**config.mk**
```make
export PLATFORM = asap7
export DESIGN_NAME = round_robin_ponderado_param
export DESIGN_NICKNAME = d
export VERILOG_FILES = /design/src/rtl/round_robin_ponderado_param_pkg.sv /design/src/rtl/round_robin_ponderado_param_selector_rotativo.sv /design/src/rtl/round_robin_ponderado_param.sv
export SDC_FILE = /design/constraint.sdc
export NUM_CORES = 1
export LEC_CHECK = 0
export BUFFER_PORTS_ARGS = -buffer_cell BUFx2_ASAP7_75t_R
export CORE_ASPECT_RATIO = 1.4
export CORE_MARGIN = 1
export CORE_UTILIZATION = 30
export CORNER = WC
export CTS_BUF_LIST = BUFx4_ASAP7_75t_R
export CTS_CLUSTER_SIZE = 30
export DETAILED_ROUTE_END_ITERATION = 8
export PLACE_DENSITY = 0.51
export SETUP_SLACK_MARGIN = 15.0
export SLEW_MARGIN = 10
export SYNTH_ARGS = -nofsm -noshare
export SYNTH_HDL_FRONTEND = slang
export SYNTH_SLANG_ARGS = --single-unit
```
**constraint.sdc**
```tcl
# times in ps, capacitances in fF
create_clock -name clk -period 680 [get_ports clk]
set_clock_uncertainty 15 [all_clocks]
set_input_delay 136 -clock clk [delete_from_list [all_inputs] [get_ports clk]]
set_output_delay 136 -clock clk [all_outputs]
set_load 0.5 [all_outputs]
```
**src/rtl/round_robin_ponderado_param_pkg.sv**
```systemverilog
// Shared sizing helpers for the weighted round-robin arbiter: field widths,
// modulo increment for any queue count and per-queue weight extraction.
package round_robin_ponderado_param_pkg;

    localparam int PESOS_MAX_W = 1024;

    function automatic int calc_ww(input int max_weight);
        return (max_weight > 1) ? $clog2(max_weight) : 1;
    endfunction

    function automatic int calc_sw(input int n);
        return (n > 1) ? $clog2(n) : 1;
    endfunction

    // Explicit wrap so non-power-of-two queue counts never produce an out-of-range index
    function automatic int mod_inc(input int v, input int n);
        return (v + 1 >= n) ? 0 : v + 1;
    endfunction

    function automatic logic [31:0] peso_de(input logic [PESOS_MAX_W-1:0] v,
                                            input int n, input int ww);
        logic [PESOS_MAX_W-1:0] s;
        s = v >> (n * ww);
        return s[31:0] & ((32'd1 << ww) - 32'd1);
    endfunction

endpackage

```
**src/rtl/round_robin_ponderado_param_selector_rotativo.sv**
```systemverilog
// Rotating-priority first-one finder: first eligible queue scanning from
// `actual` upward, wrapping modulo N.
module selector_rotativo #(
    parameter int N  = 4,
    parameter int SW = 2
) (
    input  logic [N-1:0]  eligible,
    input  logic [SW-1:0] actual,
    output logic [SW-1:0] c,
    output logic          any
);

    logic [2*N-1:0] dbl;
    logic [N-1:0]   rot;
    int             off;
    int             sum;

    always_comb begin
        dbl = {eligible, eligible} >> actual;
        rot = dbl[N-1:0];
        off = 0;
        any = 1'b0;
        // Scan downward so the lowest offset (nearest to the owner) wins
        for (int k = N - 1; k >= 0; k--) begin
            if (rot[k]) begin
                off = k;
                any = 1'b1;
            end
        end
        sum = int'(actual) + off;
        if (sum >= N) sum = sum - N;
        c = SW'(sum);
    end

endmodule

```
**src/rtl/round_robin_ponderado_param.sv**
```systemverilog
// Work-conserving weighted round-robin arbiter over QUEUE_QUANTITY FIFOs;
// holds turn credit across cycles and advances only on pop_ready.
module round_robin_ponderado_param
    import round_robin_ponderado_param_pkg::*;
#(
    parameter int QUEUE_QUANTITY = 4,
    parameter int MAX_WEIGHT     = 64,
    localparam int WW = calc_ww(MAX_WEIGHT),
    localparam int SW = calc_sw(QUEUE_QUANTITY)
) (
    input  logic                         clk,
    input  logic                         rst,
    input  logic                         enb,
    input  logic                         modo,
    input  logic [QUEUE_QUANTITY*WW-1:0] pesos,
    input  logic [QUEUE_QUANTITY-1:0]    buf_empty,
    input  logic                         pop_ready,
    output logic [SW-1:0]                selector,
    output logic                         selector_enb,
    output logic [QUEUE_QUANTITY-1:0]    pop
);

    logic [SW-1:0]             actual_q, actual_d;
    logic [WW-1:0]             credito_q, credito_d;
    logic [WW-1:0]             peso [QUEUE_QUANTITY];
    logic [QUEUE_QUANTITY-1:0] eligible;
    logic [SW-1:0]             c;
    logic                      any;
    logic                      grant;
    logic [WW-1:0]             ew;
    logic [WW-1:0]             rem;

    always_comb begin
        for (int i = 0; i < QUEUE_QUANTITY; i++) begin
            peso[i]     = WW'(peso_de(PESOS_MAX_W'(pesos), i, WW));
            eligible[i] = !buf_empty[i] && (peso[i] != '0);
        end
    end

    selector_rotativo #(.N(QUEUE_QUANTITY), .SW(SW)) u_sel (
        .eligible (eligible),
        .actual   (actual_q),
        .c        (c),
        .any      (any)
    );

    // Reset also masks the offer so nothing is popped while state is being cleared
    assign selector_enb = enb && !rst && any;
    assign selector     = selector_enb ? c : '0;
    assign grant        = selector_enb && pop_ready;

    always_comb begin
        for (int i = 0; i < QUEUE_QUANTITY; i++)
            pop[i] = grant && (c == SW'(i));
    end

    always_comb begin
        ew        = modo ? WW'(1) : peso[c];
        // Weight is sampled only when a fresh turn starts
        if ((c != actual_q) || (credito_q == '0)) rem = ew - WW'(1);
        else                                      rem = credito_q - WW'(1);
        actual_d  = actual_q;
        credito_d = credito_q;
        if (grant) begin
            if (rem == '0) begin
                actual_d  = SW'(mod_inc(int'(c), QUEUE_QUANTITY));
                credito_d = '0;
            end else begin
                actual_d  = c;
                credito_d = rem;
            end
        end
    end

    always_ff @(posedge clk) begin
        if (rst) begin
            actual_q  <= '0;
            credito_q <= '0;
        end else begin
            actual_q  <= actual_d;
            credito_q <= credito_d;
        end
    end

endmodule

```
==> results of run 1 <==
layout by cell type, fill, tap and decap left out, types with 2 or more instances in the layout:
cell type	instances
NAND2x1	5
AO221x1	5
OA211x2	14
OA222x2	2
AND2x2	4
INVx1	10
AO31x2	2
XOR2x2	2
BUFx4f	3
AOI211x1	4
BUFx4	3
AND2x4	3
AOI221x1	6
OR4x1	9
AO21x1	15
DFFHQNx1	8
BUFx6f	7
NOR2x1	10
AOI21x1	2
BUFx12f	2
OR2x2	10
OA21x2	10
AND3x1	10
OAI21x1	13
BUFx3	22
AO22x1	4
NOR2x2	2
OR3x1	9
AND4x1	6
BUFx2	80
registers in the layout, indices dropped and copies added (netlist names):
name       cells
actual_q       2
credito_q      6
worst max-delay path, cell delays in order:
cell	delay, ps
BUFx3	25
OR4x1	68
OA211x2	61
OA222x2	46
OA21x2	42
OAI21x1	34
BUFx3	39
AND3x1	37
BUFx3	25
layer usage:
layer / vias up / routed length, µm / GRT usage, %
M6: 0 / 0 / 0
M5: 0 / 21 / 2.03
M2: 1202 / 205 / 12.6
M1: 947 / - / -
M4: 22 / 34 / 1.09
M7: - / 0 / 0
M3: 97 / 384 / 17.7
how the worst max path moves through the flow:
stage,end,startpoint,slack [ps]
after detailed placement,actual_q[1]$_SDFFE_PP0P_,pesos[5],-34
final,pop[3],pesos[16],14
after global routing,pop[3],pesos[5],2
after CTS,pop[1],pesos[4],7
after global placement,actual_q[1]$_SDFFE_PP0P_,pesos[5],-36
after floorplan,credito_q[3]$_SDFFE_PP0P_,pesos[20],2
report_power, final:
part,switching (mW),internal [mW],total (mW)
clock network,0.00368,0.00617,0.00986
logic,0.0371,0.0433,0.0808
registers,0.00182,0.0142,0.0160
total,0.0426,0.0637,0.107
timing repair:
item | 4_1_cts | 5_1_grt
setup endpoints to repair | 7 | 11
pin swaps | 21 | 34
resized for setup | 26 | 19
setup buffers | 10 | 14
hold endpoints to repair | 0 | 0
area by class of cell:
type | instances | area [µm²] | share of cell area, %
multi-input combinational | 158 | 18.2 | 55.1
inverter | 10 | 0.437 | 1.32
timing repair buffer | 114 | 9.65 | 29.2
sequential | 8 | 2.33 | 7.06
tap | 72 | 2.10 | 6.35
clock buffer | 3 | 0.306 | 0.926
through the flow:
stage	power [mW]	setup WS, ps
floorplan	0.0702	1.72
global placement	0.0887	-35.9
detailed placement	0.0886	-34.1
CTS	0.102	7.07
global route	0.111	2.23
finish	0.107	13.6
cell families (layout without fill, tap and decap cells):
kind of cell	count (synthesis)	after routing	synth area share, %
AO/OA/AOI/OAI	82	82	48.8
AND/OR/NAND/NOR	72	72	31.2
buffers and inverters	20	127	6.31
flip-flops	8	8	10.9
XOR/XNOR	3	3	2.24
adder cells (fa/ha/maj)	1	1	0.611
==> metrics.md, run 1 <==
| Metric | Value |
|---|---|
| Syn Std Cell Area | `21.5 µm²` |
| Avg Cell Area, Syn | `0.115 µm²` |
| CTS Hold Bufs | `0` |
| FF-to-FF setup slack | `35 ps` |
| Antenna viol nets, final | `0` |
| Final number of setup-violating endpoints | `0` |
| Syn_nets | `219` |
| Number of iterations in the first detailed-routing pass | `2` |
| Pleak | `410 nW` |
| Number of global-route vias before repair | `2208` |
| Dominant cells by area after synthesis | `DFFHQNx1 (11%), OA211x2 (7.6%), OAI21x1 (7.1%), AO21x1 (6.1%), AOI221x1 (5.7%)` |
| HPWL after detailed placement | `555 µm` |
| Skew-Pair Late Insertion Delay | `66 ps` |
| Total GRT Usage | `7.05%` |
| Most used flip-flop cell after synthesis | `DFFHQNx1` |
| HP Class | `reg -> reg` |
| Final std cells w/o fill | `365` |
| Crit path max fanout | `4` |
| Worst Path Required | `529 ps` |
| Syn Inst Count | `186` |
| Count leader, synth | `AO21x1` |
| Routed length per instance | `1.77 µm` |
| Core ar. | `68.8 µm²` |
| FMAX | `1500 MHz` |
| Ports | `40` |
| Total number of vias | `2268` |
| Largest net degree at the start of global routing | `13` |
| Design area | `33.1 µm²` |
| Post-synth top area share | `10.9%` |
| WP data arrival | `515 ps` |
| Die height | `12.0 µm` |
| MaxCap Viol Count | `0` |
| Number of instances in the placed design | `340` |
| Reg2reg end | `actual_q[1]$_SDFFE_PP0P_` |
| Grt ovf | `0` |
| RD Place Congestion | `0.597` |
| Post-synthesis cell type count | `35` |
| First-pass GRT wire length | `1020 µm` |
| Hold slack | `88.4 ps` |
| CTS buffer count | `3` |
| Drt via density | `6.21` |
| Crit path kind | `in -> out` |
| Synth cell count leaders | `AO21x1 (15), OA211x2 (14), OAI21x1 (13)` |
| Register area share after synthesis | `10.9%` |
| Post-synth top area cell | `DFFHQNx1` |
| Setup TNS after final layout | `0 ps` |
| Placed Area | `29.7 µm²` |
| Async set-reset flop share out of synthesis | `0%` |
| Clock transition at the registers of the reported paths | `19 ps` |
| Final Max Slew Viols | `0` |
| H-tree Lvls | `1` |
| Worst vdd ir | `0.000663 V` |
| CTS tree | `done` |
| Wirelength, routed | `645 µm` |
| Clock root cell | `BUFx4` |
| Slew headroom | `66.6%` |
| Fillers | `419` |
| DRT iter0 DRCs | `35` |
| Die ar. | `110 µm²` |
| Area delta synth->final | `53.9%` |
| Seq cells post-synth | `8` |
| Fin crit period | `666 ps` |
| Fin crit share | `98.0%` |
| Placement row count | `36` |
| Final Util | `48.1%` |
| WHS Endpoint | `credito_q[0]$_SDFFE_PP0P_` |
| Antenna fix cells | `0` |
| Worst hold start | `credito_q[0]$_SDFFE_PP0P_` |
| RSZ-0062 raised after global routing | `yes` |
| Die W | `9.15 µm` |
| Final count of hold timing violations | `0` |
| Port-buffer cells | `39` |
| Max clock buf depth | `2` |
| Sink Count | `8` |
| Starting Density | `31.2%` |
| Synth Warn # | `1` |
| # DRC | `0` |
| R2R cell count | `13` |
| Pwr dens | `3230 mW/mm²` |
| Outcome | `complete, no violations` |
| Tightest Pin Transition | `107 ps` |
| Post-layout nets | `328` |
| Layout cell share with drive strength beyond 1 | `59.7%` |
| CP startpoint kind | `input pin` |
| CP endpoint kind | `output pin` |
| Cells on Worst Hold Path | `2` |
| Worst R2R Start | `actual_q[0]$_SDFFE_PP0P_` |
Note: power is estimated with default switching activity, not from simulation.
==> inputs of run 2 (changes only) <==
--- a/config.mk
+++ b/config.mk
@@ -5,6 +5,7 @@
 export SDC_FILE = /design/constraint.sdc
 export NUM_CORES = 1
 export LEC_CHECK = 0
+export ABC_AREA = 1
 export BUFFER_PORTS_ARGS = -buffer_cell BUFx2_ASAP7_75t_R
 export CORE_ASPECT_RATIO = 1.4
 export CORE_MARGIN = 1
@@ -13,7 +14,7 @@
 export CTS_BUF_LIST = BUFx4_ASAP7_75t_R
 export CTS_CLUSTER_SIZE = 30
 export DETAILED_ROUTE_END_ITERATION = 8
-export PLACE_DENSITY = 0.51
+export PLACE_DENSITY = 0.5
 export SETUP_SLACK_MARGIN = 15.0
 export SLEW_MARGIN = 10
 export SYNTH_ARGS = -nofsm -noshare
==> run 2 against run 1 <==
  * The flow now finishes with violations (negative setup slack)
  * Cell area grew 28%
  * Largest power group unchanged
  * Wire length increased by 2.9%
  * Setup slack got worse by 46 ps
  * Die area increased by 15%
  * Highest routed layer unchanged
  * Global-route usage decreased by 0.22 points
  * Largest cell class unchanged
  * Synthesized cell count grew 24%
==> metrics.md, run 2 <==
| Metric | Value |
|---|---|
| CTS buffer count | `3 (unchanged)` |
| Number of iterations in the first detailed-routing pass | `2 (unchanged)` |
| Register area share after synthesis | `9.15% (-1.7 points)` |
| Number of global-route vias before repair | `2524 (+14%)` |
| Top flop regs | `credito_q (6), actual_q (2)` |
| Tightest Pin Transition | `104 ps (-2.62 ps)` |
| Drt via density | `5.43 (-13%)` |
| Die height | `12.9 µm (+7.5%)` |
| Worst Path Required | `529 ps (about the same)` |
| Most used flip-flop cell after synthesis | `DFFHQNx1` |
| CP max stage delay | `35 ps (-34 ps)` |
| Seq cells post-synth | `8 (unchanged)` |
| Combinational power share | `81.4% (+5.7 points)` |
| Area delta synth->final | `66.0%` |
| Total GRT Usage | `6.83% (-0.22 points)` |
| Syn_nets | `263 (+20%)` |
| Power share of the clock group | `7.8% (-1.4 points)` |
| Antenna fix cells | `0 (unchanged)` |
| Final number of setup-violating endpoints | `10 (+10)` |
| Max clock buf depth | `2 (unchanged)` |
| Synth cell count leaders | `AOI21x1 (34), NAND2x1 (34), OAI21x1 (31)` |
| Syn Std Cell Area | `25.5 µm² (+19%)` |
| Dominant cells by area after synthesis | `AOI21x1 (16%), OAI21x1 (14%), NAND2x1 (12%), DFFHQNx1 (9.1%), NOR2x2 (8.0%)` |
| Crit path max fanout | `4 (unchanged)` |
| Post-synth top area share | `15.6% (+4.7 points)` |
| Total number of vias | `2401 (+5.9%)` |
| RD Place Congestion | `0.561 (-6.0%)` |
| Starting Density | `30.6% (-0.66 points)` |
| Post-synthesis cell type count | `24 (-31%)` |
| Clock root cell | `BUFx4` |
| Setup TNS after final layout | `-186 ps (-186 ps)` |
| Largest net degree at the start of global routing | `12 (-1)` |
| FMAX | `1400 MHz (-6.5%)` |
| Core ar. | `83.4 µm² (+21%)` |
| Skew-Pair Late Insertion Delay | `66 ps (about the same)` |
| H-tree Lvls | `1 (unchanged)` |
| MaxCap Viol Count | `0 (unchanged)` |
| CP endpoint kind | `output pin` |
| Placement row count | `40 (+11%)` |
| Pwr dens | `2970 mW/mm² (-7.9%)` |
| Highest Signal Layer | `M5` |
| Placed Area | `35.9 µm² (+21%)` |
| Final Util | `50.8% (+2.7 points)` |
| Post-synth top area cell | `AOI21x1` |
| Syn Inst Count | `230 (+24%)` |
| Wirelength, routed | `664 µm (+2.9%)` |
| Setup WS post-layout | `-32.7 ps (-46.3 ps)` |
| M4 Wirelength | `18 µm (-47%)` |
| Clock transition at the registers of the reported paths | `20 ps (about the same)` |
| Routed length on M3 | `391 µm (+1.8%)` |
| Routed length per instance | `1.50 µm (-15%)` |
| Most frequent cells in the layout | `BUFx2 (60), BUFx3 (37), AOI21x1 (34)` |
| Synth Warn # | `1 (unchanged)` |
| Layout cell share with drive strength beyond 1 | `54.4% (-5.3 points)` |
| HP Class | `in -> reg` |
| Critical Path Most Common Cell | `BUFx3` |
| Final Max Slew Viols | `0 (unchanged)` |
| Worst vdd ir | `0.00104 V (+57%)` |
| Switching Fraction | `43.4% (+3.5 points)` |
| Commonest non-fill, non-tap cell in the layout | `BUFx2` |
| M2 wire length | `230 µm (+12%)` |
| Grt ovf | `0 (unchanged)` |
| CTS tree | `done` |
| Antenna viol nets, final | `0 (unchanged)` |
| Switching power | `54.6 µW (+28%)` |
| CTS Hold Bufs | `0 (unchanged)` |
| WP data arrival | `562 ps (+46 ps)` |
| Fin crit period | `713 ps (+46.3 ps)` |
| Slew headroom | `67.5% (+0.82 points)` |
| Sink Count | `8 (unchanged)` |
| Sequential share of power | `10.8% (-4.2 points)` |
| Max reg flops | `6 (unchanged)` |
| DRT iter0 DRCs | `12 (-66%)` |
| Ports | `40 (unchanged)` |
| HPWL after detailed placement | `578 µm (+4.3%)` |
| Biggest register | `credito_q` |
| Die ar. | `126 µm² (+15%)` |
| Pleak | `544 nW (+33%)` |
| Total power | `126 µW (+18%)` |
| Die W | `9.79 µm (+7.0%)` |
| Slowest cell on the critical path | `NAND3x1` |
| # DRC | `0 (unchanged)` |
| Fin crit share | `105% (+6.8 points)` |
| First-pass GRT wire length | `1120 µm (+10%)` |
| Design area | `42.3 µm² (+28%)` |
| Internal Pwr Total | `70.6 µW (+11%)` |
| Crit-path cells | `BUFx4f > NOR2x2 > NAND3x1 > AOI21x1 > OAI21x1 > NAND2x1 > NAND2x2 > BUFx6f > NAND3x2 > NAND2x2 > BUFx3 > INVx2 > NOR2x1 > BUFx3 > AND3x1 > BUFx3` |
| Async set-reset flop share out of synthesis | `0% (unchanged)` |
| Crit path kind | `in -> out` |
| Avg Cell Area, Syn | `0.111 µm² (-4.0%)` |
| CP startpoint kind | `input pin` |
| Post-layout nets | `397 (+21%)` |
| Final count of hold timing violations | `0 (unchanged)` |
| Port-buffer cells | `39 (unchanged)` |
| Failing checks | `negative setup slack` |
| RSZ-0062 raised after global routing | `yes` |
| Hold slack | `92.4 ps (+3.94 ps)` |
| Outcome | `complete, but fails checks` |
-- run 2: cell types whose count changed after synthesis, moves of 8 or more --
cell,delta
AO21x1,-9
OR4x1,-9
OA211x2,-14
NAND2x1,+29
NOR2x1,+8
AOI21x1,+32
NOR2x2,+14
NAND3x1,+11
INVx1,+10
OR2x2,-10
OAI21x1,+18
-- run 2: area by class of cell --
cell class	instances	area, µm²
Fill cell	487	41.1
Timing Repair Buffer	134	13.6
Inverter	24	1.28
Sequential cell	8	2.33
Multi-Input combinational cell	193	22.5
Clock buffer	3	0.306
Tap cell	80	2.33
-- run 2: power by group through the flow --
stage | Combinational, mW | Sequential (mW) | Clock [mW]
2_1_floorplan | 0.0583 | 0.0137 | 0
3_3_place_gp | 0.0836 | 0.0139 | 0
3_5_place_dp | 0.0839 | 0.0139 | 0
4_1_cts | 0.0982 | 0.0136 | 0.00987
5_1_grt | 0.107 | 0.0137 | 0.0103
6_report | 0.102 | 0.0136 | 0.00976
-- run 2: logic make-up after synthesis --
kind of cell	synth area share, %
AOI/OAI and AO/OA	33.4
and+or+nand+nor	48.6
buffers and inverters	6.35
xor gates and xnor gates	2.52
DFF	9.15
-- run 2: worst max-delay path, delay by kind of cell --
family / cells / cell delay, ps
buf+inv: 6 / 153
compound gates: 2 / 54
simple gates: 8 / 215
-- run 2: per-stage QoR --
step	worst slack (ps)	std cells
global route	-55.1	442
floorplan	-41.6	230
global placement	-82.8	411
detailed placement	-85.5	411
finish	-32.7	442
CTS	-33.6	439
-- run 2: worst paths after layout --
check | start | end | slack (ps) | depth (start not counted)
worst max-delay path | pesos[13] | pop[1] | -33 | 16
worst min-delay path | rst | actual_q[1]$_SDFFE_PP0P_ | 92 | 2
worst max register to register | actual_q[0]$_SDFFE_PP0P_ | credito_q[4]$_SDFFE_PP0P_ | -19 | 18
worst min register to register | credito_q[4]$_SDFFE_PP0P_ | credito_q[4]$_SDFFE_PP0P_ | 96 | 2
-- run 2: metal layers --
layer  GRT usage, %  vias to the layer above
M4            0.983                       31
M7                0                        -
M1                -                     1032
M6                0                        0
M5             1.30                        0
M3             17.1                       71
M2             13.1                     1267
-- run 2: what timing repair did --
action	4_1_cts	5_1_grt
setup buffers	25	3
pin swaps	61	21
resized for setup	106	16
endpoints found under the setup margin	13	15
endpoints found under the hold margin	0	0
